[config.mk]
export PLATFORM = ihp-sg13g2
export DESIGN_NAME = imem_loader
export DESIGN_NICKNAME = d
export VERILOG_FILES = /design/src/rtl/imem_loader.sv
export SDC_FILE = /design/constraint.sdc
export NUM_CORES = 1
export LEC_CHECK = 0
export BUFFER_PORTS_ARGS = -buffer_cell sg13g2_buf_2
export CORE_UTILIZATION = 55
export DETAILED_ROUTE_END_ITERATION = 10
export GPL_TIMING_DRIVEN = 0
export PLACE_DENSITY = 0.76
export SYNTH_ARGS = -nofsm -noshare
export SYNTH_HDL_FRONTEND = slang
export SYNTH_SLANG_ARGS = --single-unit
[constraint.sdc]
create_clock -name clk -period 2.8 [get_ports clk]
set_input_delay 0.42 -clock clk [delete_from_list [all_inputs] [get_ports clk]]
set_output_delay 0.42 -clock clk [all_outputs]
set_load 0.02 [all_outputs]
[src/rtl/imem_loader.sv]
// Instruction-memory loader: parses framed host byte stream, writes little-endian
// 32-bit words through a single IM write port and gates the CPU until a frame checks.
module imem_loader #(
   parameter logic [31:0] TEXT_BASE = 32'h0000_3000,
   parameter logic [31:0] TEXT_END  = 32'h0000_4ffc,
   parameter int unsigned ADDR_W    = 12
) (
   input  logic              clk,
   input  logic              reset,
   input  logic              rx_valid,
   input  logic [7:0]        rx_data,
   output logic              rx_ready,
   output logic              im_we,
   output logic [ADDR_W-1:0] im_addr,
   output logic [31:0]       im_wdata,
   output logic              cpu_hold,
   output logic              load_done,
   output logic [1:0]        err_code,
   output logic [31:0]       entry_pc
);

   typedef enum logic [2:0] {
      S_IDLE,
      S_ADDR,
      S_CNT,
      S_DATA,
      S_CHK,
      S_ERR
   } state_t;

   state_t            state;
   logic [1:0]        byte_pos;
   logic [31:0]       base;
   logic [7:0]        cnt_lo;
   logic [15:0]       words_left;
   logic [23:0]       word_acc;
   logic [7:0]        sum;
   logic [ADDR_W-1:0] idx;

   logic              accept;
   logic [15:0]       n_full;
   logic [33:0]       span_end;
   logic              range_bad;
   logic [ADDR_W-1:0] base_idx;

   assign accept   = rx_valid && rx_ready;
   assign n_full   = {rx_data, cnt_lo};
   // One past the last byte of the frame; 34 bits so no wrap is possible.
   assign span_end = {2'b00, base} + {16'b0, n_full, 2'b00};
   assign base_idx = base[ADDR_W+1:2] - TEXT_BASE[ADDR_W+1:2];

   always_comb begin
      range_bad = 1'b0;
      if (base[1:0] != 2'b00 || base < TEXT_BASE)
         range_bad = 1'b1;
      else if (n_full != 16'd0)
         range_bad = span_end > ({2'b00, TEXT_END} + 34'd4);
      else
         range_bad = base > TEXT_END;
   end

   always_ff @(posedge clk) begin
      if (reset) begin
         state      <= S_IDLE;
         byte_pos   <= '0;
         base       <= '0;
         cnt_lo     <= '0;
         words_left <= '0;
         word_acc   <= '0;
         sum        <= '0;
         idx        <= '0;
         rx_ready   <= 1'b0;
         im_we      <= 1'b0;
         im_addr    <= '0;
         im_wdata   <= '0;
         cpu_hold   <= 1'b1;
         load_done  <= 1'b0;
         err_code   <= '0;
         entry_pc   <= TEXT_BASE;
      end else begin
         rx_ready  <= 1'b1;
         im_we     <= 1'b0;
         load_done <= 1'b0;
         if (accept) begin
            case (state)
               S_IDLE, S_ERR: begin
                  if (rx_data == 8'hA5) begin
                     state    <= S_ADDR;
                     byte_pos <= '0;
                     sum      <= '0;
                     cpu_hold <= 1'b1;
                     err_code <= '0;
                  end
               end
               S_ADDR: begin
                  // Shift in from the top so the first (LSB) byte ends up in [7:0].
                  base     <= {rx_data, base[31:8]};
                  byte_pos <= byte_pos + 2'd1;
                  if (byte_pos == 2'd3) state <= S_CNT;
               end
               S_CNT: begin
                  if (byte_pos == 2'd0) begin
                     cnt_lo   <= rx_data;
                     byte_pos <= 2'd1;
                  end else begin
                     byte_pos   <= '0;
                     words_left <= n_full;
                     idx        <= base_idx;
                     if (range_bad) begin
                        state    <= S_ERR;
                        err_code <= 2'd1;
                     end else if (n_full == 16'd0) begin
                        state <= S_CHK;
                     end else begin
                        state <= S_DATA;
                     end
                  end
               end
               S_DATA: begin
                  sum      <= sum + rx_data;
                  byte_pos <= byte_pos + 2'd1;
                  if (byte_pos == 2'd3) begin
                     im_we      <= 1'b1;
                     im_wdata   <= {rx_data, word_acc};
                     im_addr    <= idx;
                     idx        <= idx + 1'b1;
                     words_left <= words_left - 16'd1;
                     if (words_left == 16'd1) state <= S_CHK;
                  end else begin
                     word_acc <= {rx_data, word_acc[23:8]};
                  end
               end
               S_CHK: begin
                  if (rx_data == sum) begin
                     state     <= S_IDLE;
                     load_done <= 1'b1;
                     cpu_hold  <= 1'b0;
                     entry_pc  <= base;
                  end else begin
                     state    <= S_ERR;
                     err_code <= 2'd2;
                  end
               end
               default: state <= S_IDLE;
            endcase
         end
      end
   end

endmodule

==> run_results.csv, run 1 <==
group,metric,value,unit
final_layout,synthToLayoutAreaGrowth,22.2,%
final_layout,antenna_cells,0,
sta,skew,6.04,ps
placed_design,place_ws,-157,ps
critical_path,worstPathMaxFanout,8,
routing,detailroute.via_count,10536,
pwr,max-vdd-ir-drop,12400,uV
routing,first_iter_violations,742,
sta,relSlewSlack,78.4,%
critical_path,crit_type,"in2reg",
die,num_rows,49,
critical_path,crit_arrival,2830,ps
die,taps,0,
clock_tree,worstSkewPairLatency,370,ps
sta,rsz0062_at_grt,"false",
global_routing,grt_use_total,12.6,%
sta,final-max-slew-violation-count,0,
logic_synthesis,synth_warnings,1,
final_layout,n_fill_cell,1769,
placed_design,port_buffers,85,
sta,fin_ws,210,ps
final_layout,nets,1730,
worst_hold_path,hp-class,"reg2reg",
routing,drc,0,
routing,firstDrtPassIters,5,
clock_tree,htreeDepth,5,
logic_synthesis,ys_types,37,
global_routing,grt_antenna_before_repair,0,
critical_path,worstSetupStartpointType,"primary input",
routing,finalWirelength,46900,um
global_routing,grt_pass1_wl,70900,um
status,violations,"fanout limit",
global_routing,grt_max_degree,17,
placed_design,dpl.hpwl,36400,um
die,start_util,55.6,%
logic_synthesis,syn-cell-area,19200,um^2
clock_tree,cts_made_buffers,49,
flow_run,maxCapViolCount,0,
logic_synthesis,synth_area_per_cell,14.6,um^2
logic_synthesis,seq_area_frac_synth,47.8,%
clock_tree,hold_buffers,0,
routing,via_per_inst,6.12,
critical_path,cp.required,3040,ps
clock_tree,cts-root-buf,"buf_8",
die,die_y,222,um
global_routing,grt_pass1_vias,10164,
sta,fmax,0.386,GHz
status,outcome,"complete, but fails checks",
sta,drv_fanout,1,
sta,worst_pin_slew,543,ps
sta,period_share,92.5,%
sta,min_period,2590,ps
logic_synthesis,ys_ff_latch,187,
critical_path,end_kind,"register",
clock_tree,cts_buffer_depth,3,
sta,finalSetupViolations,0,
clock_tree,clk_pin_slew,30,ps
die,ios,93,
global_routing,gr-total-overflow,0,
clock_tree,clkSinkCount,187,
placed_design,place_inst,1667,
die,die_area,49200,um^2
final_layout,fin_cells,1722,
die,die_x,222,um
logic_synthesis,synth_cells,1314,
die,coreArea,34500,um^2
final_layout,drive_gt1_share,10.4,%
routing,antenna_left,0,
pwr,powerDensity,271,nW/um^2
pwr,p_leak,802,nW
clock_tree,cts_tree,"built",
routing,wl_per_cell,27.3,um
sta,final-hold-violation-count,0,
placed_design,gp_congestion,0.522,
[report_power, final]
group	internal [W]	switching, W	total (W)
Combinational	0.0000348	0.000121	0.000156
Clock	0.00170	0.000879	0.00258
Sequential	0.00361	0.000000360	0.00361
Total	0.00535	0.00100	0.00635
[worst paths after layout]
path / start / endpoint / slack [ps] / cells past startpoint
min: im_addr[6] / im_addr[6] / 290 / 2
max reg2reg: base[4] / state[1] / 250 / 15
max: rx_data[2] / entry_pc[5] / 210 / 11
min reg2reg: im_addr[6] / im_addr[6] / 290 / 2
[synth_stat cells (all sizes together)]
master  count  share of area (%)
a221oi     13               0.98
nand2     336                 13
and4        4               0.30
mux4        1               0.20
o21ai      70                3.3
or3         6               0.40
nand3      26                1.2
nor2b      12               0.57
nor3       28                1.4
and3        7               0.46
nand4      12               0.68
nor4       22                1.3
nand2b     15               0.74
or4         7               0.53
a21o       17                1.1
a21oi     183                8.7
xnor2      14                1.1
or2        12               0.57
tiehi       1              0.038
xor2       13               0.98
nor2       89                3.4
dfrbpq    187                 48
a22oi      42                2.4
inv        31               0.88
nand3b      8               0.53
buf       135                6.3
mux2        8               0.76
and2       15               0.72
[metrics by stage]
| stage | hold WS, ps | util [%] | TNS, ps | instance area (um^2) | power (W) |
|---|---|---|---|---|---|
| global placement | 286 | 61.7 | 0 | 21300 | 0.00378 |
| floorplan | 273 | - | 0 | 20500 | 0.00374 |
| CTS | 297 | 67.9 | 0 | 23400 | 0.00635 |
| global route | 310 | 67.9 | 0 | 23400 | 0.00648 |
| detailed placement | 289 | 63.5 | -2020 | 21900 | 0.00379 |
| finish | 293 | 67.9 | 0 | 23400 | 0.00635 |
[area by class of cell]
| cell class | count | area (um^2) | area share (%) |
|---|---|---|---|
| repair buffers | 168 | 1380 | 5.87 |
| inverters | 31 | 169 | 0.720 |
| clock buffers | 49 | 1500 | 6.42 |
| multi-input cells | 960 | 8620 | 36.8 |
| clock inverters | 5 | 27.2 | 0.116 |
| flip-flops and latches | 187 | 9160 | 39.1 |
| plain buffers | 135 | 1220 | 5.19 |
| tie cells | 187 | 1360 | 5.79 |
[cell usage in the layout (no fill, tap or decap), types with 4 or more instances in the layout]
| master | Yosys | routed |
|---|---|---|
| nand4_1 | 12 | 12 |
| a21oi_1 | 183 | 183 |
| buf_8 | 8 | 41 |
| and4_1 | 4 | 4 |
| buf_2 | 18 | 104 |
| xor2_1 | 13 | 13 |
| xnor2_1 | 14 | 14 |
| nor2_1 | 88 | 88 |
| a21o_1 | 17 | 17 |
| a22oi_1 | 42 | 42 |
| and2_1 | 14 | 14 |
| or4_1 | 7 | 7 |
| nand2_1 | 336 | 336 |
| dfrbpq_1 | 187 | 187 |
| tiehi | 1 | 187 |
| o21ai_1 | 70 | 70 |
| nor2b_1 | 12 | 12 |
| nor4_1 | 21 | 21 |
| buf_16 | 0 | 16 |
| nor3_1 | 27 | 27 |
| and3_1 | 4 | 4 |
| a221oi_1 | 13 | 13 |
| mux2_1 | 8 | 8 |
| buf_1 | 99 | 181 |
| nand3_1 | 26 | 26 |
| buf_4 | 10 | 10 |
| nand2b_1 | 14 | 14 |
| or3_1 | 6 | 6 |
| or2_1 | 12 | 12 |
| nand3b_1 | 8 | 8 |
| inv_1 | 31 | 36 |
[timing repair]
item | 4_1_cts | 5_1_grt
resized for setup | 0 | 0
setup buffers | 0 | 1
setup endpoints to repair | 0 | 1
[registers in the layout, summed over array words and instances (netlist names), 3 cells and up]
register and cells:
base 32, cnt_lo 8, entry_pc 32, idx 12
im_addr 12, im_wdata 32, state 3, sum 8
word_acc 24, words_left 16
[worst max-delay path, stage by stage]
cell,delay [ps]
buf_1,160
buf_1,200
buf_1,330
xor2_1,160
nor4_1,170
nand4_1,340
nor3_1,390
buf_1,220
buf_1,230
nand2_1,120
a21oi_1,80
[routing by layer]
layer | up-vias | global-route usage (%) | wire length [um]
Metal5 | - | 0 | 152
Metal4 | 17 | 0.483 | 3230
Metal3 | 463 | 20.2 | 21000
Metal1 | 5200 | - | -
Metal2 | 4856 | 31.0 | 22600
[logic make-up after synthesis]
family | synth area share, %
other | 0.0379
flip-flops | 47.8
buffers and inverters | 7.22
XOR/XNOR | 2.04
AND/OR/NAND/NOR | 25.5
AO/OA/AOI/OAI | 16.5
multiplexers | 0.956
Note: power is estimated with default switching activity, not from simulation.
==> run 2, diff against run 1 <==
--- a/config.mk
+++ b/config.mk
@@ -6,6 +6,7 @@
 export NUM_CORES = 1
 export LEC_CHECK = 0
 export BUFFER_PORTS_ARGS = -buffer_cell sg13g2_buf_2
+export CORE_ASPECT_RATIO = 1.2
 export CORE_UTILIZATION = 55
 export DETAILED_ROUTE_END_ITERATION = 10
 export GPL_TIMING_DRIVEN = 0
==> constraint.sdc (replaced) <==
create_clock -name clk -period 2.8 [get_ports clk]
set_input_delay 0.56 -clock clk [delete_from_list [all_inputs] [get_ports clk]]
set_output_delay 0.56 -clock clk [all_outputs]
set_load 0.02 [all_outputs]
==> run 2 against run 1 <==
The flow still finishes with violations (fanout limit). Total power decreased by 0.34%. Worst setup slack got worse by 49 ps. Count of clock-buffer cells in the layout stayed put. Non-clock buffer count increased by 1. Combinational power is essentially flat. Clock skew is 2.7 ps higher. Sequential power hardly changed. Register-to-register slack improved by 30 ps. Wire length barely moved. Utilization up 0.95 points. Flip-flop and latch count unchanged. Critical endpoint is now entry_pc[1]. Largest cell class unchanged.
==> run_results.csv, run 2 (same netlist as run 1, synthesis figures left out) <==
group,metric,value,unit
routing,wl_per_cell,27.3,um
routing,finalWirelength,47000,um
die,die_x,205,um
placed_design,dpl.hpwl,36800,um
final_layout,antenna_cells,0,
critical_path,worstSetupStartpointType,"primary input",
final_layout,nets,1731,
routing,detailroute.via_count,10504,
global_routing,grt_antenna_before_repair,0,
pwr,powerDensity,270,nW/um^2
die,coreArea,34000,um^2
status,outcome,"complete, but fails checks",
routing,via_per_inst,6.10,
die,die_area,49200,um^2
flow_run,maxCapViolCount,0,
sta,period_share,94.2,%
final_layout,n_fill_cell,1730,
worst_hold_path,hp-class,"reg2reg",
placed_design,port_buffers,85,
sta,worst_pin_slew,556,ps
final_layout,reg_top3,"base: 32 flops, entry_pc: 32 flops, im_wdata: 32 flops",
placed_design,gp_congestion,0.513,
global_routing,gr-total-overflow,0,
clock_tree,cts_buffer_depth,3,
clock_tree,hold_buffers,0,
final_layout,mostFrequentLayoutCells,"nand2_1, dfrbpq_1, tiehi, a21oi_1, buf_1",
pwr,p_leak,781,nW
die,ios,93,
sta,final-max-slew-violation-count,0,
routing,first_iter_violations,870,
clock_tree,clkSinkCount,187,
critical_path,crit_type,"in2reg",
pwr,finalPower,0.00632,W
clock_tree,cts_tree,"built",
sta,final-hold-violation-count,0,
sta,skew,8.76,ps
die,start_util,56.3,%
sta,relSlewSlack,77.8,%
critical_path,crit_arrival,2880,ps
die,num_rows,53,
die,taps,0,
routing,firstDrtPassIters,5,
status,violations,"fanout limit",
global_routing,grt_max_degree,17,
sta,min_period,2640,ps
sta,rsz0062_at_grt,"false",
routing,antenna_left,0,
sta,finalSetupViolations,0,
sta,fmax,0.379,GHz
clock_tree,htreeDepth,5,
global_routing,grt_pass1_wl,71300,um
global_routing,grt_use_total,12.7,%
final_layout,final_util,68.9,%
routing,drc,0,
pwr,max-vdd-ir-drop,9780,uV
clock_tree,cts-root-buf,"buf_8",
final_layout,synthToLayoutAreaGrowth,22.3,%
die,die_y,240,um
sta,drv_fanout,1,
final_layout,drive_gt1_share,10.4,%
critical_path,worstPathMaxFanout,8,
clock_tree,clk_pin_slew,30,ps
clock_tree,worstSkewPairLatency,380,ps
critical_path,end_kind,"register",
final_layout,final_common_cell,"nand2_1",
global_routing,grt_pass1_vias,9965,
clock_tree,cts_made_buffers,49,
critical_path,cp.required,3040,ps
==> run 2: through the flow <==
stage	instances	area [um^2]	hold WS (ps)	TNS, ps	setup slack [ps]
finish	1723	23400	292	0	161
global route	1723	23400	308	0	57.7
CTS	1720	23400	296	0	25.9
detailed placement	1666	21900	290	-10450	-390
global placement	1585	21300	284	-3540	-168
floorplan	1500	20500	273	0	572
==> run 2: per-layer routing <==
| metal | track usage, % | share of wire, % | routed length, um | up-vias |
|---|---|---|---|---|
| Metal5 | 0 | 0.15 | 71 | - |
| Metal1 | - | - | - | 5216 |
| Metal4 | 1.39 | 8.8 | 4140 | 9 |
| Metal2 | 33.2 | 51 | 24000 | 4755 |
| Metal3 | 17.8 | 40 | 18800 | 524 |
==> run 2: worst max-delay path, stage by stage <==
cell	delay, ps
buf_1	140
buf_1	170
buf_1	290
xor2_1	130
nor4_1	180
nand4_1	410
nor3_2	380
buf_1	200
buf_1	220
nand2_1	110
a21oi_1	80
==> run 2: final timing paths <==
path	end	cells past startpoint	from	slack, ps
min reg2reg	im_addr[8]	2	im_addr[8]	290
max	entry_pc[1]	11	rx_data[2]	160
min	im_addr[8]	2	im_addr[8]	290
max reg2reg	state[1]	15	base[4]	280
==> run 2: what timing repair did <==
| item | CTS | global route |
|---|---|---|
| setup endpoints to repair | 3 | 4 |
| pin swaps | 0 | 2 |
| setup buffers | 0 | 2 |
| hold endpoints to repair | 0 | 0 |
| resized for setup | 1 | 0 |
==> run 2: final cells by class <==
cell class	instances	area, um^2	area share, %
clock inverters	5	27.2	0.116
plain buffers	135	1220	5.18
repair buffers	169	1380	5.90
tie cells	187	1360	5.79
multi-input cells	960	8630	36.8
clock buffers	49	1500	6.42
flip-flops and latches	187	9160	39.1
inverters	31	169	0.720
==> run 2: power breakdown <==
| group | internal, W | total [W] | switching [W] |
|---|---|---|---|
| clock network | 0.00170 | 0.00256 | 0.000858 |
| logic | 0.0000350 | 0.000155 | 0.000120 |
| registers | 0.00361 | 0.00361 | 0.000000551 |
| total | 0.00535 | 0.00632 | 0.000978 |
==> run 3, diff against run 2 <==
==> config.mk (replaced) <==
export PLATFORM = ihp-sg13g2
export DESIGN_NAME = imem_loader
export DESIGN_NICKNAME = d
export VERILOG_FILES = /design/src/rtl/imem_loader.sv
export SDC_FILE = /design/constraint.sdc
export NUM_CORES = 1
export LEC_CHECK = 0
export CORE_ASPECT_RATIO = 1.2
export CORE_UTILIZATION = 55
export DETAILED_ROUTE_END_ITERATION = 10
export DONT_BUFFER_PORTS = 1
export GPL_TIMING_DRIVEN = 0
export PLACE_DENSITY = 0.73
export SYNTH_ARGS = -nofsm -noshare
export SYNTH_HDL_FRONTEND = slang
export SYNTH_SLANG_ARGS = --single-unit
==> run 3 against run 2 <==
The run still ends with fanout limit unresolved. Register-to-register slack got worse by 30 ps. Largest power group unchanged. Wire length down 1.9%. Sequential power is essentially flat. Combinational power is essentially flat. Critical endpoint is now state[1]. Global-route usage fell by 0.18 points. Maximum frequency is 2.4% higher. Total power increased by 0.24%. Sequential share of layout area grew 1.3 points. Flip-flop and latch count unchanged. Final area down 3.2%.
==> run_results.csv, run 3 (same netlist as run 1, synthesis figures left out) <==
group,metric,value,unit
clock_tree,hold_buffers,0,
critical_path,worstPathMaxFanout,8,
die,num_rows,53,
final_layout,drive_gt1_share,5.86,%
critical_path,end_kind,"register",
die,taps,0,
pwr,p_leak,815,nW
die,coreArea,34000,um^2
critical_path,crit_type,"in2reg",
die,die_x,205,um
die,ios,93,
global_routing,grt_antenna_before_repair,0,
final_layout,nets,1647,
routing,detailroute.via_count,10192,
final_layout,final_common_cell,"nand2_1",
critical_path,reg2regPathDepth,15,
critical_path,endpoint,"state[1]",
flow_run,maxCapViolCount,0,
placed_design,dpl.hpwl,35900,um
sta,fin_ws,224,ps
critical_path,regToRegEndpoint,"state[1]",
global_routing,gr-total-overflow,0,
sta,min_period,2580,ps
clock_tree,cts-root-buf,"buf_8",
sta,final-max-slew-violation-count,0,
final_layout,mostFrequentLayoutCells,"nand2_1, dfrbpq_1, tiehi, a21oi_1, buf_1",
sta,worst_pin_slew,489,ps
critical_path,cp.required,3030,ps
sta,skew,18.3,ps
placed_design,place_ws,-484,ps
die,die_area,49200,um^2
clock_tree,worstSkewPairLatency,380,ps
sta,rsz0062_at_grt,"false",
final_layout,final-seq-area,9160,um^2
global_routing,grt_use_total,12.5,%
sta,finalSetupViolations,0,
sta,fin_setup_tns,0,ps
placed_design,gp_congestion,0.501,
die,start_util,56.3,%
status,outcome,"complete, but fails checks",
final_layout,reg_top3,"base: 32 flops, entry_pc: 32 flops, im_wdata: 32 flops",
critical_path,worstSetupStartpointType,"primary input",
sta,fmax,0.388,GHz
critical_path,critPathLaunch,"rx_data[1]",
status,violations,"fanout limit",
pwr,powerDensity,279,nW/um^2
clock_tree,cts_tree,"built",
critical_path,reg2reg_from,"base[4]",
routing,finalWirelength,46100,um
clock_tree,clkSinkCount,187,
routing,via_per_inst,6.22,
global_routing,grt_pass1_wl,70400,um
worst_hold_path,hp-class,"reg2reg",
clock_tree,htreeDepth,5,
placed_design,port_buffers,0,
routing,firstDrtPassIters,5,
critical_path,crit_arrival,2800,ps
clock_tree,cts_made_buffers,49,
pwr,max-vdd-ir-drop,5800,uV
sta,final-hold-violation-count,0,
clock_tree,clk_pin_slew,30,ps
sta,relSlewSlack,80.5,%
sta,drv_fanout,1,
die,die_y,240,um
final_layout,multiInputGateArea,8630,um^2
clock_tree,cts_buffer_depth,3,
final_layout,antenna_cells,0,
global_routing,grt_pass1_vias,9829,
routing,wl_per_cell,28.1,um
final_layout,n_fill_cell,1750,
sta,period_share,92.0,%
routing,first_iter_violations,773,
routing,drc,0,
global_routing,grt_max_degree,17,
final_layout,synthToLayoutAreaGrowth,18.3,%
routing,antenna_left,0,
critical_path,reg2reg_slack,250,ps
[run 3: cell count changes in the layout (fill, tap and decap cells not counted)]
cell,delta
buf_2,-85
buf_4,+1
[run 3: power by group]
part / internal [W] / switching (W) / total, W
sequential: 0.00361 / 0.00000134 / 0.00361
combinational: 0.0000335 / 0.000118 / 0.000152
clock: 0.00170 / 0.000875 / 0.00258
[run 3: final cells by class]
| type | count | area share (%) |
|---|---|---|
| Sequential cell | 187 | 40.4 |
| Buffer | 135 | 5.36 |
| Clock buffer | 49 | 6.63 |
| Timing Repair Buffer | 85 | 2.76 |
| Multi-Input combinational cell | 960 | 38.0 |
| Inverter | 31 | 0.744 |
| Clock inverter | 5 | 0.120 |
| Tie cell | 187 | 5.98 |
[run 3: what timing repair did]
action                                  CTS  global route
gates cloned                              0             0
endpoints found under the setup margin   24            23
gates resized for setup                   1             0
pin swaps                                 0             2
setup buffers                             0             3
[run 3: stage by stage]
stage / hold WS [ps] / total power (W) / utilization (%) / area (um^2) / instances
2_1_floorplan: 273 / 0.00374 / - / 20500 / 1500
3_3_place_gp: 287 / 0.00377 / 60.3 / 20500 / 1500
3_5_place_dp: 290 / 0.00379 / 62.0 / 21100 / 1580
4_1_cts: 295 / 0.00634 / 66.5 / 22600 / 1634
5_1_grt: 293 / 0.00648 / 66.7 / 22700 / 1639
6_report: 298 / 0.00634 / 66.7 / 22700 / 1639
[run 3: worst min path at each step]
stage / startpoint / cells past startpoint / slack (ps) / endpoint
after floorplan: word_acc[0] / 2 / 270 / im_wdata[0]
after global placement: word_acc[6] / 2 / 290 / im_wdata[6]
after detailed placement: word_acc[6] / 2 / 290 / im_wdata[6]
after CTS: word_acc[6] / 2 / 290 / im_wdata[6]
after global routing: word_acc[0] / 2 / 290 / im_wdata[0]
final: word_acc[0] / 2 / 300 / im_wdata[0]
[run 3: critical path, cell delays in order]
cell,delay [ps]
buf_2,90
buf_1,280
xor2_1,340
nand4_1,250
and2_1,130
o21ai_1,90
nand4_1,180
nor3_2,170
nand4_1,160
a221oi_1,150
buf_2,140
nand3_1,100
a221oi_1,150
[run 3: layer usage]
metal / global-route usage, % / wire, um / part of all wire (%) / up-vias
Metal5: 0 / 0 / 0 / -
Metal4: 1.14 / 3030 / 6.6 / 0
Metal3: 18.4 / 19200 / 42 / 458
Metal2: 31.9 / 23900 / 52 / 4680
Metal1: - / - / - / 5054
